File: src/rtl/phy_rx_serial_to_parallel_pkg.sv
// Shared definitions for the phy_rx front end: comma symbol, counter widths
// and the alignment state encoding.
package phy_rx_serial_to_parallel_pkg;

    localparam int unsigned BYTE_W      = 8;
    localparam int unsigned BIT_CNT_W   = 3;
    localparam int unsigned BC_CNT_W    = 4;

    localparam logic [BYTE_W-1:0] COMMA_DEFAULT       = 8'hBC;
    localparam int unsigned       COMMA_COUNT_DEFAULT = 4;

    typedef enum logic [1:0] {
        ST_UNALIGNED = 2'd0,
        ST_SYNC      = 2'd1,
        ST_ACTIVE    = 2'd2
    } rx_state_e;

endpackage

File: src/rtl/phy_rx_comma_detect.sv
// Serial shift register plus comparator flagging when the byte completing on
// this edge equals the comma symbol.
module phy_rx_comma_detect
    import phy_rx_serial_to_parallel_pkg::*;
#(
    parameter logic [BYTE_W-1:0] COMMA = COMMA_DEFAULT
) (
    input  logic              clk_32f,
    input  logic              reset,
    input  logic              data_in,
    output logic [BYTE_W-1:0] cand_c,
    output logic              comma_c
);

    logic [BYTE_W-1:0] sr_q;
    logic [BYTE_W-1:0] sr_d;

    always_comb begin
        sr_d    = {sr_q[BYTE_W-2:0], data_in};
        cand_c  = sr_d;
        comma_c = (sr_d == COMMA);
    end

    always_ff @(posedge clk_32f or posedge reset) begin
        if (reset) begin
            sr_q <= '0;
        end else begin
            sr_q <= sr_d;
        end
    end

endmodule

File: src/rtl/phy_rx_serial_to_parallel.sv
// Serial-to-parallel front stage: comma-based byte alignment, then one
// registered byte plus strobe every 8 bit clocks, with idle commas marked invalid.
module phy_rx_serial_to_parallel
    import phy_rx_serial_to_parallel_pkg::*;
#(
    parameter logic [BYTE_W-1:0] COMMA       = COMMA_DEFAULT,
    parameter int unsigned       COMMA_COUNT = COMMA_COUNT_DEFAULT
) (
    input  logic              clk_32f,
    input  logic              reset,
    input  logic              data_in,
    output logic [BYTE_W-1:0] data_out,
    output logic              valid_out,
    output logic              byte_strobe,
    output logic              active
);

    localparam logic [BC_CNT_W-1:0] COMMA_COUNT_V = BC_CNT_W'(COMMA_COUNT);

    rx_state_e              state_q, state_d;
    logic [BIT_CNT_W-1:0]   bit_cnt_q, bit_cnt_d;
    logic [BC_CNT_W-1:0]    bc_cnt_q, bc_cnt_d;
    logic [BC_CNT_W-1:0]    bc_inc;
    logic [BYTE_W-1:0]      data_q, data_d;
    logic                   valid_q, valid_d;
    logic                   strobe_q, strobe_d;
    logic                   active_q, active_d;
    logic                   boundary;

    logic [BYTE_W-1:0]      cand;
    logic                   is_comma;

    phy_rx_comma_detect #(
        .COMMA (COMMA)
    ) u_comma_detect (
        .clk_32f (clk_32f),
        .reset   (reset),
        .data_in (data_in),
        .cand_c  (cand),
        .comma_c (is_comma)
    );

    // Alignment FSM and output capture.
    always_comb begin
        state_d   = state_q;
        bit_cnt_d = bit_cnt_q + BIT_CNT_W'(1);
        bc_cnt_d  = bc_cnt_q;
        data_d    = data_q;
        valid_d   = valid_q;
        strobe_d  = 1'b0;
        active_d  = active_q;
        bc_inc    = bc_cnt_q + BC_CNT_W'(1);
        boundary  = (bit_cnt_q == '1);

        case (state_q)
            ST_UNALIGNED: begin
                if (is_comma) begin
                    bit_cnt_d = '0;
                    bc_cnt_d  = BC_CNT_W'(1);
                    if (COMMA_COUNT == 1) begin
                        state_d  = ST_ACTIVE;
                        active_d = 1'b1;
                    end else begin
                        state_d  = ST_SYNC;
                    end
                end
            end
            ST_SYNC: begin
                if (boundary) begin
                    if (is_comma) begin
                        bc_cnt_d = bc_inc;
                        if (bc_inc == COMMA_COUNT_V) begin
                            state_d  = ST_ACTIVE;
                            active_d = 1'b1;
                        end
                    end else begin
                        state_d  = ST_UNALIGNED;
                        bc_cnt_d = '0;
                    end
                end
            end
            ST_ACTIVE: begin
                if (boundary) begin
                    data_d   = cand;
                    valid_d  = !is_comma;
                    strobe_d = 1'b1;
                end
            end
            default: begin
                state_d = ST_UNALIGNED;
            end
        endcase
    end

    always_ff @(posedge clk_32f or posedge reset) begin
        if (reset) begin
            state_q   <= ST_UNALIGNED;
            bit_cnt_q <= '0;
            bc_cnt_q  <= '0;
            data_q    <= '0;
            valid_q   <= 1'b0;
            strobe_q  <= 1'b0;
            active_q  <= 1'b0;
        end else begin
            state_q   <= state_d;
            bit_cnt_q <= bit_cnt_d;
            bc_cnt_q  <= bc_cnt_d;
            data_q    <= data_d;
            valid_q   <= valid_d;
            strobe_q  <= strobe_d;
            active_q  <= active_d;
        end
    end

    assign data_out    = data_q;
    assign valid_out   = valid_q;
    assign byte_strobe = strobe_q;
    assign active      = active_q;

endmodule

File: config.mk
export PLATFORM = asap7
export DESIGN_NAME = phy_rx_serial_to_parallel
export DESIGN_NICKNAME = d
export VERILOG_FILES = /design/src/rtl/phy_rx_serial_to_parallel_pkg.sv /design/src/rtl/phy_rx_comma_detect.sv /design/src/rtl/phy_rx_serial_to_parallel.sv
export SDC_FILE = /design/constraint.sdc
export NUM_CORES = 1
export LEC_CHECK = 0
export BUFFER_PORTS_ARGS = -buffer_cell BUFx4_ASAP7_75t_R
export CAP_MARGIN = 0
export CORE_MARGIN = 2.5
export CORE_UTILIZATION = 40
export CORNER = TC
export DETAILED_ROUTE_END_ITERATION = 12
export PLACE_DENSITY = 0.63
export RECOVER_POWER = 50
export SKIP_LAST_GASP = 1
export SYNTH_ARGS = -nofsm -noshare
export SYNTH_HDL_FRONTEND = slang
export SYNTH_HIERARCHICAL = 1
export SYNTH_MINIMUM_KEEP_SIZE = 0
export SYNTH_SLANG_ARGS = --single-unit
export TNS_END_PERCENT = 100
File: constraint.sdc
# times in ps, capacitances in fF
create_clock -name clk_32f -period 635 [get_ports clk_32f]
set_clock_uncertainty 5 [all_clocks]
set_input_delay 127 -clock clk_32f [delete_from_list [all_inputs] [get_ports clk_32f]]
set_output_delay 127 -clock clk_32f [all_outputs]
set_load 1 [all_outputs]
File: asap7_excerpts/config.mk
# From asap7/config.mk (excerpt)
# The design's config.mk overrides what is set with ?=.
export DONT_USE_CELLS          = *x1p*_ASAP7* *xp*_ASAP7*
export DONT_USE_CELLS          += SDF* ICG*
export MIN_ROUTING_LAYER       ?= M2
export MIN_CLK_ROUTING_LAYER   ?= M4
export MAX_ROUTING_LAYER       ?= M7
File: asap7_excerpts/tech.lef
# From asap7/lef/asap7_tech_1x_201209.lef (excerpt)
LAYER M2
  TYPE ROUTING ;
  DIRECTION HORIZONTAL ;
  WIDTH 0.018 ;
  PITCH 0.045 0.036 ;
END M2
LAYER M3
  TYPE ROUTING ;
  DIRECTION VERTICAL ;
  PITCH 0.036 ;
  WIDTH 0.018 ;
END M3
LAYER M4
  TYPE ROUTING ;
  DIRECTION HORIZONTAL ;
  PITCH 0.048 ;
  WIDTH 0.024 ;
END M4
LAYER M5
  TYPE ROUTING ;
  DIRECTION VERTICAL ;
  PITCH 0.048 ;
  WIDTH 0.024 ;
END M5
LAYER M6
  TYPE ROUTING ;
  DIRECTION HORIZONTAL ;
  PITCH 0.064 ;
  WIDTH 0.032 ;
END M6
LAYER M7
  TYPE ROUTING ;
  DIRECTION VERTICAL ;
  PITCH 0.064 ;
  WIDTH 0.032 ;
  TYPE ROUTING ;
  DIRECTION VERTICAL ;
END M7
# From asap7/lef/asap7sc7p5t_28_R_1x_220121a.lef (excerpt)
SITE asap7sc7p5t
  CLASS CORE ;
  SIZE 0.054 BY 0.270 ;
END asap7sc7p5t
File: asap7_excerpts/setRC.tcl
# From asap7/setRC.tcl (excerpt)
# Resistance in kohm and capacitance in fF, per um of wire. Final timing uses extracted values instead.
set_layer_rc -layer M2 -resistance 4.62311E-02 -capacitance 1.84542E-01
set_layer_rc -layer M3 -resistance 3.63251E-02 -capacitance 1.53955E-01
set_layer_rc -layer M4 -resistance 2.03083E-02 -capacitance 1.89434E-01
set_layer_rc -layer M5 -resistance 1.93005E-02 -capacitance 1.71593E-01
set_layer_rc -layer M6 -resistance 1.18619E-02 -capacitance 1.76146E-01
set_layer_rc -layer M7 -resistance 1.25311E-02 -capacitance 1.47030E-01
set_wire_rc -signal -resistance 3.23151E-02 -capacitance 1.73323E-01
set_wire_rc -clock -resistance 5.13971E-02 -capacitance 1.44549E-01
File: asap7_excerpts/cells.lib
/* Parts of the Liberty data used for synthesis and timing (excerpt, values as in the source). It
   holds, for a selection of cell families, the type with the most total area after synthesis. Some
   cells of the worst setup path after synthesis are included. Some of that path's arcs have their
   delay table, in full. The other tables are samples, cut to their first index points. Units and
   nominal conditions, the same in each file, are given once. Everything else is left out. */
/* asap7/lib/NLDM/asap7sc7p5t_AO_RVT_TT_nldm_211120.lib.gz */
library (asap7sc7p5t_AO_RVT_TT_nldm_211120) {
  delay_model : table_lookup;
  capacitive_load_unit (1,ff);
  leakage_power_unit : "1pW";
  time_unit : "1ps";
  voltage_unit : "1V";
  input_threshold_pct_fall : 50;
  input_threshold_pct_rise : 50;
  nom_temperature : 25;
  nom_voltage : 0.7;
  output_threshold_pct_fall : 50;
  output_threshold_pct_rise : 50;
  slew_lower_threshold_pct_fall : 10;
  slew_lower_threshold_pct_rise : 10;
  slew_upper_threshold_pct_fall : 90;
  slew_upper_threshold_pct_rise : 90;
  operating_conditions (PVT_0P7V_25C) {
    process : 1;
    temperature : 25;
    voltage : 0.7;
  }
  lu_table_template (delay_template_7x7_x1) {
    variable_1 : input_net_transition;
    variable_2 : total_output_net_capacitance;
  }
  cell (AO21x1_ASAP7_75t_R) {
    area : 0.08748;
    pin (Y) {
      direction : output;
      function : "(A1 * A2) + (B)";
      max_capacitance : 46.08;
      timing () {
        related_pin : "A2";
        timing_sense : positive_unate;
        timing_type : combinational;
        cell_fall (delay_template_7x7_x1) {
          index_1 ("5, 10, 20, 40, 80, 160, 320");
          index_2 ("0.72, 1.44, 2.88, 5.76, 11.52, 23.04, 46.08");
          values ( \
            "18.8993, 21.9158, 27.1458, 36.7926, 55.5609, 92.9036, 167.492", \
            "20.3209, 23.341, 28.467, 38.1198, 56.8965, 94.2451, 168.837", \
            "23.3386, 26.3504, 31.5679, 41.2373, 60.0472, 97.4092, 171.982", \
            "28.2761, 31.4172, 36.8163, 46.514, 65.2414, 102.576, 177.176", \
            "35.1346, 38.3814, 43.853, 53.7463, 72.7057, 110.02, 184.604", \
            "44.605, 48.0888, 53.7249, 63.6852, 82.6602, 120.276, 195.039", \
            "57.8188, 61.7924, 67.9445, 78.1838, 97.1148, 134.594, 209.28" \
          );
        }
      }
    }
    pin (A1) {
      direction : input;
      capacitance : 0.556025;
      rise_capacitance : 0.556025;
      fall_capacitance : 0.547479;
    }
    pin (A2) {
      direction : input;
      capacitance : 0.57002;
      rise_capacitance : 0.57002;
      fall_capacitance : 0.56961;
    }
    pin (B) {
      direction : input;
      capacitance : 0.570737;
      rise_capacitance : 0.56451;
      fall_capacitance : 0.570737;
    }
  }
}
/* asap7/lib/NLDM/asap7sc7p5t_INVBUF_RVT_TT_nldm_220122.lib.gz */
library (asap7sc7p5t_INVBUF_RVT_TT_nldm_211120) {
  lu_table_template (delay_template_7x7_x1) {
    variable_1 : input_net_transition;
    variable_2 : total_output_net_capacitance;
  }
  cell (BUFx3_ASAP7_75t_R) {
    area : 0.08748;
    pin (Y) {
      direction : output;
      function : "A";
      max_capacitance : 92.16;
      timing () {
        related_pin : "A";
        timing_sense : positive_unate;
        timing_type : combinational;
        cell_rise (delay_template_7x7_x1) {
          index_1 ("5, 10, 20, 40, 80, 160, 320");
          index_2 ("1.44, 2.88, 5.76, 11.52, 23.04, 46.08, 92.16");
          values ( \
            "15.3359, 17.743, 21.9643, 29.8402, 45.2127, 75.7325, 136.685", \
            "17.108, 19.5031, 23.7218, 31.6066, 46.9681, 77.5072, 138.462", \
            "20.3993, 22.7706, 26.961, 34.7612, 50.1283, 80.6707, 141.619", \
            "25.6271, 28.069, 32.3295, 40.228, 55.5787, 85.9752, 146.954", \
            "32.6833, 35.2581, 39.5581, 47.4627, 62.842, 93.3083, 154.336", \
            "41.9449, 44.8229, 49.3642, 57.2867, 72.6131, 103.187, 164.469", \
            "53.6869, 56.99, 62.0785, 70.2437, 85.4655, 115.86, 176.886" \
          );
        }
      }
    }
    pin (A) {
      direction : input;
      capacitance : 0.62959;
      rise_capacitance : 0.62959;
      fall_capacitance : 0.629566;
    }
  }
  cell (INVx1_ASAP7_75t_R) {
    area : 0.04374;
    leakage_power () {
      value : 51.1588;
    }
    pin (Y) {
      direction : output;
      function : "!A";
      max_capacitance : 46.08;
    }
    pin (A) {
      direction : input;
      capacitance : 0.619928;
      rise_capacitance : 0.619928;
      fall_capacitance : 0.619647;
    }
  }
}
/* asap7/lib/NLDM/asap7sc7p5t_OA_RVT_TT_nldm_211120.lib.gz */
library (asap7sc7p5t_OA_RVT_TT_nldm_211120) {
  cell (OA21x2_ASAP7_75t_R) {
    area : 0.10206;
    leakage_power () {
      value : 177.822;
    }
    pin (Y) {
      direction : output;
      function : "(A1 * B) + (A2 * B)";
      max_capacitance : 92.16;
    }
    pin (A1) {
      direction : input;
      capacitance : 0.554684;
      rise_capacitance : 0.547145;
      fall_capacitance : 0.554684;
    }
    pin (A2) {
      direction : input;
      capacitance : 0.584891;
      rise_capacitance : 0.583924;
      fall_capacitance : 0.584891;
    }
    pin (B) {
      direction : input;
      capacitance : 0.572654;
      rise_capacitance : 0.572654;
      fall_capacitance : 0.565111;
    }
  }
}
/* asap7/lib/NLDM/asap7sc7p5t_SEQ_RVT_TT_nldm_220123.lib */
library (asap7sc7p5t_SEQ_RVT_TT_nldm_220123) {
  power_lut_template (passive_power_template_7x1) {
    variable_1 : input_transition_time;
  }
  cell (DFFASRHQNx1_ASAP7_75t_R) {
    area : 0.37908;
    leakage_power () {
      value : 288.555;
    }
    pin (QN) {
      direction : output;
      function : "IQN";
      max_capacitance : 46.08;
    }
    pin (CLK) {
      direction : input;
      capacitance : 0.462899;
      rise_capacitance : 0.462899;
      fall_capacitance : 0.461096;
      internal_power () {
        when : "(!D * !RESETN * !SETN * !QN)";
        rise_power (passive_power_template_7x1) {
          index_1 ("5, 10, 20");
          values ( \
            "0.267014, 0.264108, 0.259228" \
          );
        }
      }
    }
    pin (D) {
      direction : input;
      capacitance : 0.561679;
      rise_capacitance : 0.561679;
      fall_capacitance : 0.558755;
    }
    pin (RESETN) {
      direction : input;
      capacitance : 0.73979;
      rise_capacitance : 0.73979;
      fall_capacitance : 0.737324;
    }
    pin (SETN) {
      direction : input;
      capacitance : 1.07945;
      rise_capacitance : 1.07724;
      fall_capacitance : 1.07945;
    }
    ff (IQN,IQNN) {
      clear : "!SETN";
      clocked_on : "CLK";
      next_state : "!D";
      preset : "!RESETN";
    }
  }
}
/* asap7/lib/NLDM/asap7sc7p5t_SIMPLE_RVT_TT_nldm_211120.lib.gz */
library (asap7sc7p5t_SIMPLE_RVT_TT_nldm_211120) {
  lu_table_template (delay_template_7x7_x1) {
    variable_1 : input_net_transition;
    variable_2 : total_output_net_capacitance;
  }
  cell (AND4x1_ASAP7_75t_R) {
    area : 0.10206;
    pin (Y) {
      direction : output;
      function : "(A * B * C * D)";
      max_capacitance : 46.08;
      timing () {
        related_pin : "C";
        timing_sense : positive_unate;
        timing_type : combinational;
        cell_rise (delay_template_7x7_x1) {
          index_1 ("5, 10, 20, 40, 80, 160, 320");
          index_2 ("0.72, 1.44, 2.88, 5.76, 11.52, 23.04, 46.08");
          values ( \
            "29.1227, 33.2844, 40.2622, 52.5366, 75.6765, 121.208, 212.035", \
            "30.149, 34.2981, 41.2794, 53.57, 76.6978, 122.235, 213.059", \
            "31.9729, 36.1195, 43.0939, 55.3747, 78.5189, 124.06, 214.892", \
            "35.315, 39.5005, 46.5106, 58.8373, 81.9957, 127.555, 218.387", \
            "40.4174, 44.717, 51.9098, 64.4859, 87.8195, 133.384, 224.23", \
            "48.2409, 52.7504, 60.1525, 72.8485, 96.2897, 142.225, 233.187", \
            "58.9637, 63.9087, 71.7475, 84.7409, 108.339, 154.215, 245.122" \
          );
        }
      }
    }
    pin (A) {
      direction : input;
      capacitance : 0.59462;
      rise_capacitance : 0.593463;
      fall_capacitance : 0.59462;
    }
    pin (B) {
      direction : input;
      capacitance : 0.552521;
      rise_capacitance : 0.552521;
      fall_capacitance : 0.541169;
    }
    pin (C) {
      direction : input;
      capacitance : 0.549304;
      rise_capacitance : 0.549304;
      fall_capacitance : 0.53609;
    }
    pin (D) {
      direction : input;
      capacitance : 0.567779;
      rise_capacitance : 0.567779;
      fall_capacitance : 0.554802;
    }
  }
}
# == The excerpt's cells in the synthesized netlist ==
# synth_cells_by_type
lib_cell,n,area_um2
DFFASRHQNx1,27,10.235
OA21x2,12,1.225
INVx1,23,1.006
BUFx3,2,0.175
AND4x1,1,0.102
AO21x1,1,0.087
other types (19),50,5.103
total,116,17.933

# == Cell delays on the worst setup path before layout ==
# Ideal clock, no wire load.
# synth_launch
path_type,input to register
input_arrival_ps,127.0
# synth_path_arcs
lib_cell,arc,edges,in_slew_ps,load_fF,arc_delay_ps,t_out_ps
INVx1,A->Y,fall->rise,0.0,0.55,4.4,131.4
AND4x1,C->Y,rise->rise,6.2,0.93,30.6,162.0
AND5x2,E->Y,rise->rise,16.6,0.63,40.4,202.4
BUFx3,A->Y,rise->rise,13.5,5.73,24.8,227.2
NAND2x1,B->Y,rise->fall,20.9,3.66,20.2,247.5
OR5x1,E->Y,fall->fall,30.9,0.57,49.2,296.7
AO21x1,A2->Y,fall->fall,15.3,1.25,24.2,320.8
OAI21x1,B->Y,fall->rise,13.4,0.56,8.0,328.9
# synth_capture
arrival_time_ps,328.9
t_required_ps,602.1
setup_slack_ps,273.2

==> impl_results.md <==
* Status: finished, final reports clean
* DRC at 0
* Mean area per synthesized cell at 0.155 um^2
* Cell Rows at 24
* CP Launch Type: input pin
* Die X-Extent at 11.7 um
* Dpl ws at 244 ps
* Area grow syn2layout at 19.6%
* Share of layout cells above drive strength 1 at 31.6%
* Critical path class: input pin to flip-flop
* Seq. cell area at 10.2 um^2
* Routability Congestion at 0.504
* R2R setup slack at 325 ps
* Period minus WS final at 330 ps
* Post-DP HPWL at 218 um
* Port Buffers at 13
* Post-Synthesis Cells at 116
* Setup WS post-layout at 305 ps
* Drt wl/cell at 1.45 um
* Wire length on M4 at 28 um
* Largest net degree at the start of global routing at 21
* M3 wire length at 143 um
* Worst Tran Pin Value at 172 ps
* Die height at 11.7 um
* Total I/O pin count at 14
* TritonCTS Buffers at 3
* Maximum vdd drop at 780 uV
* Clock slew at reported path FFs at 50 ps
* Vias in the first global route at 1022
* Final Cell Area at 21.4 um^2
* Post-CTS Resized at 0
* Post-DP Area at 21.1 um^2
* CTS tree: done
* CORE AREA at 43.0 um^2
* Distinct cells, synth at 25
* WL final at 290 um
* Pleak at 15.4 nW
* Achievable frequency at 3030 MHz
* Worst Path Arrival at 358 ps
* Critical path required time at 662 ps
* Mapped Area at 17.9 um^2
* Yosys warns at 33
* Max-Cap Viols at 0
* Slew headroom at 46.3%
* Vias after detailed routing at 1068
* Die area at 137 um^2
* Vias/cell at 5.34
* Register area share after synthesis at 57.1%
* Hold Crit Class: flip-flop to flip-flop
* Setup TNS at 0 ps
* Multi-input gate area at 5.70 um^2
* CTS sink count at 27
* Max Slew Vio Count at 0
* Pwr dens at 3190 mW/mm^2
* Final ANT Viol Nets at 0
* Final count of hold timing violations at 0
* Layout Nets at 156
* Synth Register Bits at 27
* CP max FO at 7
* Number of hold buffers added after cts at 0
* Fin crit share at 52.0%
* First-pass GRT wire length at 489 um
* Drt pass-1 iters at 2
* Overall routing resource usage at 2.75%
* Skew-Pair Late Insertion Delay at 54 ps
* # diodes at 0
* Layout filler cell count at 230
* GRT overflow at 0
* Final setup fails at 0
* Starting Density at 41.7%
* Unrepaired setup endpoints after global routing: false
* Setup bufs post-CTS at 0
* M2 wire length at 112 um
* Crit. End Element: flip-flop
* CTS root buffer: BUFx2
* DR iter-0 viols at 7
* Most frequent cells in the layout: 27 x DFFASRHQNx1, 27 x TIEHIx1, 23 x INVx1
* H-tree levels at 1
* CTS max path bufs at 2
[worst max-delay path: stages]
cell and delay [ps]:
BUFx4 23, INVx1 9, AND4x1 32, AND5x2 53, NAND2x1 27, OR5x1 51, AO21x1 25, OAI21x1 9
[path summary, 6_finish.rpt]
check                                                 start                               end  cells past startpoint
max in group asynchronous                             reset           bc_cnt_q[0]$_DFFE_PP0P_                      2
hold / removal             u_comma_detect/sr_q[1]$_DFF_PP0_  u_comma_detect/sr_q[2]$_DFF_PP0_                      1
setup / recovery                                    data_in           bc_cnt_q[2]$_DFFE_PP0P_                      8
min in group asynchronous                             reset  u_comma_detect/sr_q[3]$_DFF_PP0_                      2
setup reg to reg           u_comma_detect/sr_q[2]$_DFF_PP0_           bc_cnt_q[2]$_DFFE_PP0P_                      7
hold reg to reg            u_comma_detect/sr_q[1]$_DFF_PP0_  u_comma_detect/sr_q[2]$_DFF_PP0_                      1
[cells in the mapped netlist (all sizes together)]
cell type  instances  share of area [%]
OR3                5                2.4
OAI21              4                2.6
AND2               4                2.0
AO22               1               0.73
AND4               1               0.57
AO21               1               0.49
AOI21              5                3.3
OR4                2                1.1
OAI22              2                1.6
AND5               1                1.6
DFFASRHQN         27                 57
INV               27                7.2
BUF                6                3.4
TIEHI              2               0.49
OR2                9                4.4
AND3               1               0.49
XOR2               1               0.89
NAND2              3                1.5
OR5                2                1.3
OA21              12                6.8
[kinds of logic after synthesis]
| family | after synthesis | share of synthesized area, % |
|---|---|---|
| AOI/OAI and AO/OA | 25 | 15.5 |
| xor gates and xnor gates | 1 | 0.894 |
| buffers and inverters | 33 | 10.7 |
| DFF | 27 | 57.1 |
| other | 2 | 0.488 |
| and+or+nand+nor | 28 | 15.4 |
[per-stage QoR]
step                      utilization, %  power (mW)  std cells  hold WS [ps]
after floorplan                        -      0.0460        141          46.0
after global placement              49.1      0.0482        196          48.3
after detailed placement            49.1      0.0482        196          48.2
after CTS                           49.8      0.0689        200          42.1
after global routing                49.8      0.0709        200          44.1
final                               49.8      0.0685        200          41.1
[registers in the layout, summed over array words and instances, names as in the netlist]
register             flops
bit_cnt_q                3
active                   1
data_out                 8
state_q                  2
valid_out                1
u_comma_detect/sr_q      7
bc_cnt_q                 4
byte_strobe              1
[cell type report]
class / instances / area share, %
clock buffers: 3 / 1.02
clock inverters: 1 / 0.408
inverters: 27 / 6.05
multi-input cells: 54 / 26.6
flip-flops and latches: 27 / 47.7
well taps: 48 / 6.53
tie cells: 27 / 5.51
repair buffers: 13 / 6.19
[power breakdown]
part	switching (mW)	leakage (nW)	internal, mW	total [mW]
clock network	0.0160	0.307	0.00574	0.0217
registers	0.000560	4.95	0.0399	0.0404
logic	0.00389	10.2	0.00244	0.00634
[routing by layer]
layer	vias up	GRT usage, %	part of all wire (%)
M7	-	0	0
M3	45	5.19	49
M5	0	0.896	2.1
M6	0	0	0
M2	605	5.70	39
M4	12	1.70	9.7
M1	406	-	-
Note: power is estimated with default switching activity, not from simulation.
